**config.mk**
```make
export PLATFORM = ihp-sg13g2
export DESIGN_NAME = muldiv_unit
export DESIGN_NICKNAME = d
export VERILOG_FILES = /design/src/rtl/global_types.sv /design/src/rtl/muldiv_unit.sv
export SDC_FILE = /design/constraint.sdc
export NUM_CORES = 1
export LEC_CHECK = 0
export ABC_CLOCK_PERIOD_IN_PS = 5050
export BUFFER_PORTS_ARGS = -buffer_cell sg13g2_buf_2
export CORE_MARGIN = 20
export CORE_UTILIZATION = 63
export DETAILED_ROUTE_END_ITERATION = 10
export PLACE_DENSITY_LB_ADDON = 0.12
export SYNTH_ARGS = -nofsm -noshare
export SYNTH_HDL_FRONTEND = slang
export SYNTH_SLANG_ARGS = --single-unit
```
**constraint.sdc**
```tcl
create_clock -name clock -period 5.05 [get_ports clock]
set_input_delay 0.2525 -clock clock [delete_from_list [all_inputs] [get_ports clock]]
set_output_delay 0.2525 -clock clock [all_outputs]
set_load 0.02 [all_outputs]
```
**src/rtl/global_types.sv**
```systemverilog
// global_types: shared enums and op-decode/negate helpers for the HI/LO multiply/divide path
package global_types;
  typedef enum logic [2:0] {MD_MULT, MD_MULTU, MD_DIV, MD_DIVU, MD_MTHI, MD_MTLO} muldiv_op_t;
  typedef enum logic [1:0] {IDLE, CALC, FIX} muldiv_state_t;
  localparam int MD_MAX_W = 64;
  function automatic logic is_signed_op(input muldiv_op_t op);
    return op == MD_MULT || op == MD_DIV;
  endfunction
  function automatic logic is_div_op(input muldiv_op_t op);
    return op == MD_DIV || op == MD_DIVU;
  endfunction
  function automatic logic [2*MD_MAX_W-1:0] cond_neg(input logic [2*MD_MAX_W-1:0] v, input logic n);
    return n ? -v : v;
  endfunction
endpackage

```
**src/rtl/muldiv_unit.sv**
```systemverilog
// muldiv_unit: one-bit-per-cycle signed/unsigned multiply/divide engine owning HI/LO
module muldiv_unit
  import global_types::*;
#(
  parameter int WIDTH = 32
) (
  input  logic             clock,
  input  logic             reset,
  input  logic             start,
  input  logic [2:0]       op,
  input  logic [WIDTH-1:0] a,
  input  logic [WIDTH-1:0] b,
  input  logic             abort,
  output logic             busy,
  output logic             done,
  output logic             div_by_zero,
  output logic [WIDTH-1:0] hi,
  output logic [WIDTH-1:0] lo
);
  localparam int CW = $clog2(WIDTH + 1);
  localparam int FW = 2 * MD_MAX_W;
  muldiv_op_t      op_e;
  muldiv_state_t   state;
  logic [CW-1:0]   cnt;
  logic            is_div, sgn_q, sgn_r, b_zero, sgn_in;
  logic [WIDTH-1:0] divisor, orig_a;
  logic [2*WIDTH-1:0] acc, mult_next;
  logic [WIDTH:0]  rem, rem_next, sum, shl;
  logic [WIDTH+1:0] diff;
  logic [WIDTH-1:0] quo_next;
  logic [FW-1:0]   na, nb, np, nq, nr;
  logic            unused_ok;
  assign op_e   = muldiv_op_t'(op);
  assign sgn_in = is_signed_op(op_e);
  assign na = cond_neg(FW'(a), sgn_in & a[WIDTH-1]);
  assign nb = cond_neg(FW'(b), sgn_in & b[WIDTH-1]);
  assign np = cond_neg(FW'(acc), sgn_q);
  assign nq = cond_neg(FW'(acc[WIDTH-1:0]), sgn_q);
  assign nr = cond_neg(FW'(rem[WIDTH-1:0]), sgn_r);
  assign unused_ok = ^{na, nb, np, nq, nr, rem[WIDTH]};
  // Multiply: low half of acc holds the multiplier, shifted out as the product shifts in
  assign sum       = {1'b0, acc[2*WIDTH-1:WIDTH]} + (acc[0] ? {1'b0, divisor} : '0);
  assign mult_next = {sum, acc[WIDTH-1:1]};
  // Restoring divide: low half of acc holds the dividend, replaced by quotient bits
  assign shl      = {rem[WIDTH-1:0], acc[WIDTH-1]};
  assign diff     = {1'b0, shl} - {2'b0, divisor};
  assign rem_next = diff[WIDTH+1] ? shl : diff[WIDTH:0];
  assign quo_next = {acc[WIDTH-2:0], ~diff[WIDTH+1]};
  always_ff @(posedge clock or posedge reset) begin
    if (reset) begin
      state       <= IDLE;
      cnt         <= '0;
      busy        <= 1'b0;
      done        <= 1'b0;
      div_by_zero <= 1'b0;
      hi          <= '0;
      lo          <= '0;
      acc         <= '0;
      rem         <= '0;
      divisor     <= '0;
      orig_a      <= '0;
      is_div      <= 1'b0;
      sgn_q       <= 1'b0;
      sgn_r       <= 1'b0;
      b_zero      <= 1'b0;
    end else begin
      done        <= 1'b0;
      div_by_zero <= 1'b0;
      if (abort && state != IDLE) begin
        state <= IDLE;
        busy  <= 1'b0;
      end else begin
        case (state)
          IDLE: if (start && !abort) begin
            if (op_e == MD_MTHI) hi <= a;
            else if (op_e == MD_MTLO) lo <= a;
            else if (op_e inside {MD_MULT, MD_MULTU, MD_DIV, MD_DIVU}) begin
              is_div  <= is_div_op(op_e);
              sgn_q   <= sgn_in & (a[WIDTH-1] ^ b[WIDTH-1]);
              sgn_r   <= sgn_in & a[WIDTH-1];
              b_zero  <= b == '0;
              orig_a  <= a;
              divisor <= nb[WIDTH-1:0];
              acc     <= {{WIDTH{1'b0}}, na[WIDTH-1:0]};
              rem     <= '0;
              cnt     <= '0;
              busy    <= 1'b1;
              state   <= CALC;
            end
          end
          CALC: begin
            acc   <= is_div ? {acc[2*WIDTH-1:WIDTH], quo_next} : mult_next;
            rem   <= is_div ? rem_next : rem;
            cnt   <= cnt + 1'b1;
            state <= (cnt == CW'(WIDTH - 1)) ? FIX : CALC;
          end
          FIX: begin
            hi          <= !is_div ? np[2*WIDTH-1:WIDTH] : b_zero ? orig_a : nr[WIDTH-1:0];
            lo          <= !is_div ? np[WIDTH-1:0] : b_zero ? '1 : nq[WIDTH-1:0];
            done        <= 1'b1;
            div_by_zero <= is_div & b_zero;
            busy        <= 1'b0;
            state       <= IDLE;
          end
          default: state <= IDLE;
        endcase
      end
    end
  end
endmodule

```
# Word-level counts from Yosys, hierarchy flattened
# Index checks and enable logic that the tools add are counted.
[totals] reg_bits=239 input_bits=71 output_inout_bits=67 elab_cells=126
[classes] add_sub_neg=8 n_eq_ne=20 mux=52 bitwise=9 reduce_logical=21
[op_table] cell="32-bit 2-to-1 mux" count=20
[op_table] cell="64-bit 2-to-1 mux" count=6
[op_table] cell="32-bit case mux with 2 select lines" count=3
[op_table] cell="32-bit negator" count=4
[op_table] cell="64-bit case mux with 2 select lines" count=1
[op_table] cell="64-bit negator" count=1
[op_table] cell="33-bit by 32-bit subtractor with 34-bit output" count=1
[op_table] cell="32-bit by 32-bit adder with 33-bit output" count=1
[op_table] cell="32-bit zero test" count=1
[op_table] cell="6-bit 2-to-1 mux" count=4
[op_table] cell="2-bit != test (second input constant)" count=8
[op_table] cell="7-bit AND reduction" count=2
[op_table] cell="2-bit 2-to-1 mux" count=6
[op_table] cell="3-bit != test (second input constant)" count=4
[op_table] cell="6-bit case mux with 2 select lines" count=1
[op_table] cell="6-bit AND reduction" count=2
[op_table] cell="5-bit AND reduction" count=2
[op_table] cell="1-bit 2-to-1 mux" count=9
[op_table] cell="4-bit AND reduction" count=2
[op_table] cell="6-bit by 1-bit adder with 6-bit output (second input constant)" count=1
[op_table] cell="3-bit by 2-bit == test with 1-bit output (second input constant)" count=2
[op_table] cell="3-bit == test (second input constant)" count=2
[op_table] cell="6-bit by 5-bit == test with 1-bit output (second input constant)" count=1
[op_table] cell="2-bit nonzero test" count=3
[op_table] cell="15 further kinds" count=23

# Depth between registers and ports, before layout
# Gate-level depths: netlist of run 1.
[depth] ltp_word=9 depth_mapped=19 ltp_nobuf=12

# Worst setup path before layout of run 1
# Ideal clock, no wire load.
[synth_path] kind="input to register" start="in b[1]" end="reg divisor[31]" setup_time_ns=0.128 arrival_ns=2.108 t_required_ns=4.922 slack_ns=2.814 path_stages=16 n_path_buf=4 path_cell_list="or3_1 -> buf_4 -> nor4_2 -> nand4_1 -> nor4_2 -> and4_1 -> buf_2 -> nand3b_1 -> or3_1 -> buf_4 -> or4_1 -> buf_2 -> nor3_2 -> nor2b_2 -> o21ai_1 -> o21ai_1"
[synth_between] elab_chain_len=2
[synth_rtl] item="start: declaration" line_no="muldiv_unit.sv:12" text="input logic [WIDTH-1:0] b,"
[synth_rtl] item="32-bit negator" line_no="global_types.sv:13" text="return n ? -v : v;"
[synth_rtl] item="32-bit 2-to-1 mux" line_no="global_types.sv:13"
[synth_rtl] item="end signal: assignment" line_no="muldiv_unit.sv:83" text="divisor <= nb[WIDTH-1:0];"
[synth_rtl] item="end: declaration" line_no="muldiv_unit.sv:26" text="logic [WIDTH-1:0] divisor, orig_a;"
# Every way passes these cells.
# A chain may end at the register's enable or synchronous reset.

# Worst setup path in the final report of run 1
[layout_path] start="reg rem[13]" end="reg rem[9]"
[layout_between] elab_chain_len=4
[layout_rtl] item="start: declaration" line_no="muldiv_unit.sv:28" text="logic [WIDTH:0] rem, rem_next, sum, shl;"
[layout_rtl] item="start signal: assignment" line_no="muldiv_unit.sv:93" text="rem <= is_div ? rem_next : rem;"
[layout_rtl] item="33-bit by 32-bit subtractor with 34-bit output" line_no="muldiv_unit.sv:46" text="assign diff = {1'b0, shl} - {2'b0, divisor};"
[layout_rtl] item="32-bit 2-to-1 mux" line_no="muldiv_unit.sv:47" text="assign rem_next = diff[WIDTH+1] ? shl : diff[WIDTH:0];"
[layout_rtl] item="32-bit 2-to-1 mux" line_no="muldiv_unit.sv:93"
[layout_rtl] item="32-bit case mux with 2 select lines" line_no="muldiv_unit.sv:73" text="case (state)"
# Every way passes these cells. The select of a mux whose other input is x is not followed.

==> results.sh, run 1 <==
export IMPL_status="finished, final reports clean"
export IMPL_place_gp_congestion=0.543
export IMPL_area_delta_synth_final_pct=5.84
export IMPL_fin_cells=2868
export IMPL_ant_nets=0
export IMPL_cts_buffers=39
export IMPL_peakVddDrop_mv=6.13
export IMPL_nNetsFinal=2938
export IMPL_antenna_found_initial=0
export IMPL_cts_root_buf="buf_8"
export IMPL_cts_resized=0
export IMPL_grt_setup_unrepaired="no"
export IMPL_yosys_top_cells_count="nand2_1 (385), o21ai_1 (335), buf_1 (273)"
export IMPL_period_needed_ps=3330
export IMPL_fanout_violations=0
export IMPL_hold_path_class="in2reg"
export IMPL_cp_required_ps=5220
export IMPL_power_density_nw_per_um2=166
export IMPL_r2r_end="rem[9]"
export IMPL_nWellTaps=0
export IMPL_numPortBuffers=137
export IMPL_clkTransAtPathRegs_ps=30
export IMPL_holdPathEnd="is_div"
export IMPL_hold_ws_ps=142
export IMPL_htree_num_levels=3
export IMPL_r2r_cells=18
export IMPL_end_kind="flop"
export IMPL_synth_area_um2=35600
export IMPL_core_um2=55600
export IMPL_cts_sinks=239
export IMPL_yosys_warnings=1
export IMPL_drt_metal2_wl_um=42000
export IMPL_postPlaceCellArea_um2=36000
export IMPL_dp_hpwl_um=72200
export IMPL_ios=138
export IMPL_arrival_ps=3500
export IMPL_r2r_start="rem[13]"
export IMPL_first_pass_iters=5
export IMPL_synth_seq_cells=239
export IMPL_setup_tns_ps=0
export IMPL_placedCellCount=2826
export IMPL_core_rowCount=62
export IMPL_detail_route_iter0_violations=1433
export IMPL_grt_max_degree=9
export IMPL_synth_most_common_cell="nand2_1"
export IMPL_clock_path_buffers=3
export IMPL_synth_seq_area_share=0.329
export IMPL_holdPathStages=3
export IMPL_cts_tree="done"
export IMPL_synth_distinct_cells=35
export IMPL_die_area_um2=77100
export IMPL_grt_pass1_wl_um=134000
export IMPL_crit_fanout=8
export IMPL_top_layer="Metal5"
export IMPL_finClkSkew_ps=13.3
export IMPL_drt_wirelength_per_cell_um=30.8
export IMPL_drc=0
export IMPL_synth_area_per_cell_um2=12.9
export IMPL_first_global_vias=18995
export IMPL_synthFlopType="dfrbpq_1"
export IMPL_timing_final_max_slew_violations=0
export IMPL_yosys_area_top_type="dfrbpq_1"
export IMPL_start_kind="flop"
export IMPL_clock_fmax_mhz=300
export IMPL_slew_headroom=0.751
export IMPL_p_leak_uw=1.30
export IMPL_wl_metal4_um=6610
export IMPL_cts_setup_buffers=0
export IMPL_cap_violations=0
export IMPL_die_w_um=278
export IMPL_criticalPathCategory="reg2reg"
export IMPL_design_area_um2=37700
export IMPL_cts_hold_buf=0
export IMPL_layout_drive_gt1_share=0.0680
export IMPL_hold_viol_final=0
export IMPL_wl_um=88400
export IMPL_synth_area_leaders="dfrbpq_1 (33%), o21ai_1 (8.5%), nand2_1 (7.8%)"
export IMPL_synth_nets=2831
export IMPL_clk_latency_ps=300
export IMPL_hold_start="op[1]"
export IMPL_synthCells=2760
export IMPL_worst_slew_pin_slew_ps=625
export IMPL_antenna_cells=0
export IMPL_fin_crit_sh=0.660
export IMPL_setup_violations_final=0
export IMPL_vias=20333
export IMPL_yosysTopAreaCellShare=0.329
export IMPL_grt_usage=0.147
export IMPL_start_util=0.641
export IMPL_post_drt_via_cell_ratio=7.09
export IMPL_die_h_um=278
export IMPL_grt_overflow_total=0
export IMPL_wl_metal3_um=39700
export IMPL_r2r_slack_ps=1720
==> cell type report <==
type | count | area [µm²]
repair buffers | 411 | 3230
fillers | 2929 | 17900
multi-input cells | 2037 | 20300
flip-flops and latches | 239 | 11700
clock buffers | 41 | 1660
clock inverters | 1 | 5.44
inverters | 139 | 757
==> placed cells by master (no fill, tap or decap), types with 4 or more instances in the layout <==
master / synthesis / routed
a21o_1: 96 / 96
a21oi_1: 143 / 143
a221oi_1: 68 / 68
a22oi_1: 58 / 58
and2_1: 41 / 41
and3_1: 4 / 4
and4_1: 9 / 9
buf_1: 273 / 274
buf_16: 0 / 32
buf_2: 46 / 137
buf_8: 5 / 9
dfrbpq_1: 239 / 239
inv_1: 139 / 140
mux2_1: 37 / 37
nand2_1: 385 / 385
nand2b_1: 52 / 52
nand3_1: 121 / 121
nand3b_1: 16 / 16
nand4_1: 41 / 41
nor2_1: 187 / 187
nor2b_1: 49 / 49
nor3_1: 76 / 76
nor4_1: 24 / 24
nor4_2: 11 / 11
o21ai_1: 335 / 335
or2_1: 32 / 32
or3_1: 18 / 18
or4_1: 11 / 11
xnor2_1: 139 / 139
xor2_1: 78 / 78
==> cells by family (layout without fill, tap and decap cells) <==
logic type,Yosys count,in the layout,synth area share
xor+xnor,217,217,0.0885
compound gates,700,700,0.201
buf+inv,484,592,0.101
mux,37,37,0.0189
simple gates,1083,1083,0.262
flops,239,239,0.329
==> through the flow <==
stage | util | total power (µW) | setup WS, ps
after floorplan | - | 4220 | 548
final | 0.678 | 6270 | 1720
after global placement | 0.648 | 4560 | 2000
after detailed placement | 0.648 | 4610 | 1820
after global routing | 0.678 | 6490 | 1440
after CTS | 0.678 | 6240 | 1780
==> worst max path at each step <==
stage | start | end | slack, ps | depth (start not counted)
global placement | rem[2] | rem[0] | 2000 | 17
global route | rem[2] | rem[6] | 1440 | 17
floorplan | reset | acc[0] | 550 | 1
detailed placement | rem[2] | rem[9] | 1820 | 17
CTS | rem[2] | rem[6] | 1780 | 17
finish | rem[13] | rem[9] | 1720 | 18
==> worst max-delay path: stages (launching register included) <==
cell and delay [ps]:
dfrbpq_1 240, buf_1 160, nor2b_1 80, nor4_2 210, a221oi_1 150, nand4_1 90
o21ai_1 110, or2_1 190, a21o_1 200, a22oi_1 160, o21ai_1 180, a221oi_1 310
buf_1 220, buf_1 160, buf_1 150, buf_1 170, buf_1 190, nand4_1 150
nand3_1 80
==> routing by layer <==
metal,up-vias,track usage
Metal1,9706,-
Metal5,-,0
Metal2,9546,0.360
Metal4,18,0.00750
Metal3,1063,0.234
==> power by group <==
group          switching, µW  internal [µW]
Sequential               215           2960
Combinational            897            561
Clock                    587           1050
Total                   1700           4570
==> sequential cells by signal, indices dropped and copies added (netlist names), 2 cells and up <==
name / flops
acc: 64
lo: 32
cnt: 6
divisor: 32
state: 2
rem: 32
hi: 32
orig_a: 32
Power figures use the tool's default switching activity.
==> inputs of run 2 (changes only) <==
- ABC_CLOCK_PERIOD_IN_PS: 5050 -> 2700
- CORE_UTILIZATION: 63 -> 57
- clock period: 5.05 -> 2.7 ns (I/O delays scaled with it)
==> results.sh, run 2 (same netlist as run 1, synthesis figures left out) <==
export IMPL_core_um2=61300
export IMPL_wl_metal3_um=41300
export IMPL_final_cell_mix="nand2_1 (385), o21ai_1 (335), buf_1 (291)"
export IMPL_power_density_nw_per_um2=309
export IMPL_largest_reg_flops=64
export IMPL_place_ws_ps=109
export IMPL_timing_final_max_slew_violations=0
export IMPL_cp_num_buf_inv=1
export IMPL_layout_drive_gt1_share=0.0760
export IMPL_dp_hpwl_um=72700
export IMPL_die_w_um=290
export IMPL_cts_tree="done"
export IMPL_arrival_ps=2750
export IMPL_antenna_found_initial=0
export IMPL_drt_metal2_wl_um=42000
export IMPL_critPathSlowestCell="or4_1"
export IMPL_use_metal4=0.00443
export IMPL_die_area_um2=84000
export IMPL_grt_max_degree=9
export IMPL_fanout_violations=0
export IMPL_detail_route_iter0_violations=1653
export IMPL_cts_sinks=239
export IMPL_slew_headroom=0.737
export IMPL_place_gp_congestion=0.536
export IMPL_period_needed_ps=2570
export IMPL_first_global_vias=19061
export IMPL_r2r_slack_ps=130
export IMPL_worst_slack_ps=126
export IMPL_p_leak_uw=1.64
export IMPL_grt_overflow_total=0
export IMPL_wl_um=89500
export IMPL_crit_family="simple AND/OR/NAND/NOR gates"
export IMPL_hold_path_class="in2reg"
export IMPL_cap_violations=0
export IMPL_regMostFlops="acc"
export IMPL_setup_violations_final=0
export IMPL_crit_fanout=7
export IMPL_cts_buffers=39
export IMPL_start_kind="flop"
export IMPL_antenna_cells=0
export IMPL_metal3_usage=0.224
export IMPL_busiest_layer="Metal2"
export IMPL_ant_nets=0
export IMPL_wl_metal4_um=6180
export IMPL_postPlaceCellArea_um2=36400
export IMPL_drt_wirelength_per_cell_um=30.8
export IMPL_slowest_delay_ps=290
export IMPL_numPortBuffers=137
export IMPL_end_kind="flop"
export IMPL_final_common_cell="nand2_1"
export IMPL_fin_crit_sh=0.953
export IMPL_grt_usage=0.135
export IMPL_utilization=0.621
export IMPL_peakVddDrop_mv=8.28
export IMPL_post_drt_via_cell_ratio=6.90
export IMPL_first_pass_iters=5
export IMPL_die_h_um=290
export IMPL_status="finished, final reports clean"
export IMPL_worst_slew_pin_slew_ps=660
export IMPL_grt_pass1_wl_um=135000
export IMPL_cp_required_ps=2880
export IMPL_nNetsFinal=2979
export IMPL_finClkSkew_ps=11.8
export IMPL_power_total_uw=11800
export IMPL_clkTransAtPathRegs_ps=30
export IMPL_htree_num_levels=3
export IMPL_vias=20060
export IMPL_core_rowCount=65
export IMPL_area_delta_synth_final_pct=6.96
export IMPL_start_util=0.580
export IMPL_ios=138
export IMPL_clk_latency_ps=300
export IMPL_worstPathCellList="or4_1 > nor4_2 > and4_1 > nand3_1 > nor4_2 > buf_2 > and2_1 > and2_1 > nand2_2 > nor3_1 > mux2_1 > a22oi_1 > o21ai_1"
export IMPL_criticalPathCategory="reg2reg"
export IMPL_grtUsagemetal2=0.322
export IMPL_nWellTaps=0
export IMPL_hold_viol_final=0
export IMPL_drc=0
export IMPL_design_area_um2=38100
export IMPL_cts_root_buf="buf_8"
export IMPL_clock_fmax_mhz=388
export IMPL_clock_path_buffers=3
run 2: cell types whose count changed in the layout (fill, tap and decap cells not counted), sizes merged:
cell  delta
buf     +41
run 2: path summary, 6_finish.rpt:
check / depth (start not counted) / endpoint / start
setup / recovery: 13 / hi[31] / acc[1]
hold / removal: 3 / is_div / op[1]
setup reg to reg: 13 / hi[31] / acc[1]
hold reg to reg: 2 / hi[31] / hi[31]
max in group asynchronous: 6 / done / reset
min in group asynchronous: 2 / divisor[6] / reset
run 2: power by group:
part	internal [µW]	total [µW]	switching (µW)
Sequential	5530	5930	400
Clock	1970	3110	1140
Combinational	1070	2730	1660
Total	8570	11800	3200
run 2: final cells by class:
class / count / area [µm²]
flip-flops and latches: 239 / 11700
repair buffers: 452 / 3620
fillers: 3334 / 23200
inverters: 139 / 758
multi-input cells: 2037 / 20300
clock buffers: 41 / 1660
clock inverters: 1 / 5.44
run 2: timing repair:
item,4_1_cts,5_1_grt
hold buffers,0,0
setup endpoints to repair,0,11
resized for setup,0,2
setup buffers,0,4
run 2: tightest hold or removal path, cell delays in order:
cell and delay (ps):
buf_2 70, nand2_1 50, o21ai_1 40
run 2: metal layers:
metal	vias up	part of all wire
Metal5	-	0.0015
Metal4	16	0.069
Metal3	918	0.46
Metal2	9355	0.47
Metal1	9771	-
run 2: per-stage QoR:
step	TNS, ps	hold WS, ps	cells
2_1_floorplan	0	231	2760
6_report	0	43.1	2909
3_3_place_gp	0	271	2863
4_1_cts	0	14.2	2905
5_1_grt	-32.4	10.7	2909
3_5_place_dp	0	275	2863
==> inputs of run 3 (changes only) <==
- HOLD_SLACK_MARGIN: unset -> 0.12
- SKIP_CTS_REPAIR_TIMING: unset -> 1
==> results.sh, run 3 (same netlist as run 1, synthesis figures left out) <==
export IMPL_power_density_nw_per_um2=303
export IMPL_period_needed_ps=2560
export IMPL_first_global_vias=19061
export IMPL_slew_headroom=0.747
export IMPL_nNetsFinal=3035
export IMPL_drt_wirelength_per_cell_um=30.4
export IMPL_grt_overflow_total=0
export IMPL_core_um2=61300
export IMPL_crit_fanout=7
export IMPL_setup_violations_final=0
export IMPL_cap_violations=0
export IMPL_drc=0
export IMPL_cts_root_buf="buf_8"
export IMPL_start_util=0.580
export IMPL_post_drt_via_cell_ratio=6.85
export IMPL_ff_latch_area_um2=11700
export IMPL_peakVddDrop_mv=8.31
export IMPL_multi_input_area_um2=20300
export IMPL_place_gp_congestion=0.536
export IMPL_fill_cells=3271
export IMPL_die_w_um=290
export IMPL_clock_fmax_mhz=391
export IMPL_nWellTaps=0
export IMPL_vias=20311
export IMPL_wl_um=90200
export IMPL_design_area_um2=39000
export IMPL_area_delta_synth_final_pct=9.53
export IMPL_start_kind="flop"
export IMPL_die_area_um2=84000
export IMPL_cts_sinks=239
export IMPL_clock_path_buffers=3
export IMPL_hold_path_class="in2async"
export IMPL_ios=138
export IMPL_first_pass_iters=5
export IMPL_ant_nets=0
export IMPL_core_rowCount=65
export IMPL_worst_slew_pin_slew_ps=635
export IMPL_finClkSkew_ps=16.7
export IMPL_cts_buffers=39
export IMPL_cp_required_ps=2870
export IMPL_hold_viol_final=0
export IMPL_place_ws_ps=109
export IMPL_clk_latency_ps=310
export IMPL_arrival_ps=2730
export IMPL_cts_tree="done"
export IMPL_grt_max_degree=9
export IMPL_timing_final_max_slew_violations=0
export IMPL_p_leak_uw=1.60
export IMPL_grt_usage=0.135
export IMPL_status="finished, final reports clean"
export IMPL_worst_slack_ps=142
export IMPL_final_common_cell="nand2_1"
export IMPL_criticalPathCategory="reg2reg"
export IMPL_numPortBuffers=137
export IMPL_grt_pass1_wl_um=135000
export IMPL_critPathSlowestCell="or4_1"
export IMPL_postPlaceCellArea_um2=36400
export IMPL_final_cell_mix="nand2_1 (385), o21ai_1 (335), buf_1 (291)"
export IMPL_htree_num_levels=3
export IMPL_regMostFlops="acc"
export IMPL_layout_drive_gt1_share=0.0745
export IMPL_antenna_cells=0
export IMPL_antenna_found_initial=0
export IMPL_largest_reg_flops=64
export IMPL_clkTransAtPathRegs_ps=30
export IMPL_fanout_violations=0
export IMPL_worstPathCellList="or4_1 > nor4_2 > and4_1 > nand3_1 > nor4_2 > buf_2 > and2_1 > and2_1 > nand2_2 > nor3_1 > mux2_1 > a22oi_1 > o21ai_1"
export IMPL_die_h_um=290
export IMPL_dp_hpwl_um=72700
export IMPL_fin_crit_sh=0.947
export IMPL_slowest_delay_ps=290
export IMPL_detail_route_iter0_violations=1717
export IMPL_end_kind="flop"
run 3: worst paths after layout:
| check | startpoint | endpoint | slack, ps | cells past startpoint |
|---|---|---|---|---|
| worst max-delay path | acc[1] | hi[31] | 140 | 13 |
| worst min-delay path | reset | divisor[6] | 140 | 2 |
| worst max register to register | acc[1] | hi[31] | 140 | 13 |
| worst min register to register | hi[31] | hi[31] | 280 | 2 |
| max in group asynchronous | reset | hi[1] | 1660 | 6 |
| min in group clock | b[0] | divisor[1] | 140 | 4 |
run 3: area by class of cell:
cell class              count  area share
repair buffers            508       0.116
clock buffers              41      0.0427
flip-flops and latches    239       0.300
inverters                 139      0.0195
multi-input cells        2037       0.521
clock inverters             1    0.000140
run 3: through the flow:
step                      total power (µW)  TNS [ps]   util  hold WS [ps]  cells
after floorplan                       7850         0      -           231   2760
after global placement                8560         0  0.593           271   2863
after detailed placement              8630         0  0.593           275   2863
after CTS                            11700         0  0.620          14.2   2905
after global routing                 12300     -32.4  0.636           121   2965
final                                11800         0  0.636           137   2965
run 3: worst max-delay path: cells and delay by family, from the launching register on:
family          cells  cell delay, ps
simple gates        9            1670
flops               1             230
compound gates      2             200
mux                 1             190
buf+inv             1             140
run 3: where the power goes:
group	switching [µW]	internal [µW]
Clock	1150	1970
Sequential	402	5530
Combinational	1670	1110
run 3: routing by layer:
metal   share of wire  global-route usage  wire length (µm)
Metal5        0.00084                   0                76
Metal4          0.065             0.00443              5830
Metal3           0.46               0.224             41500
Metal2           0.48               0.322             42900
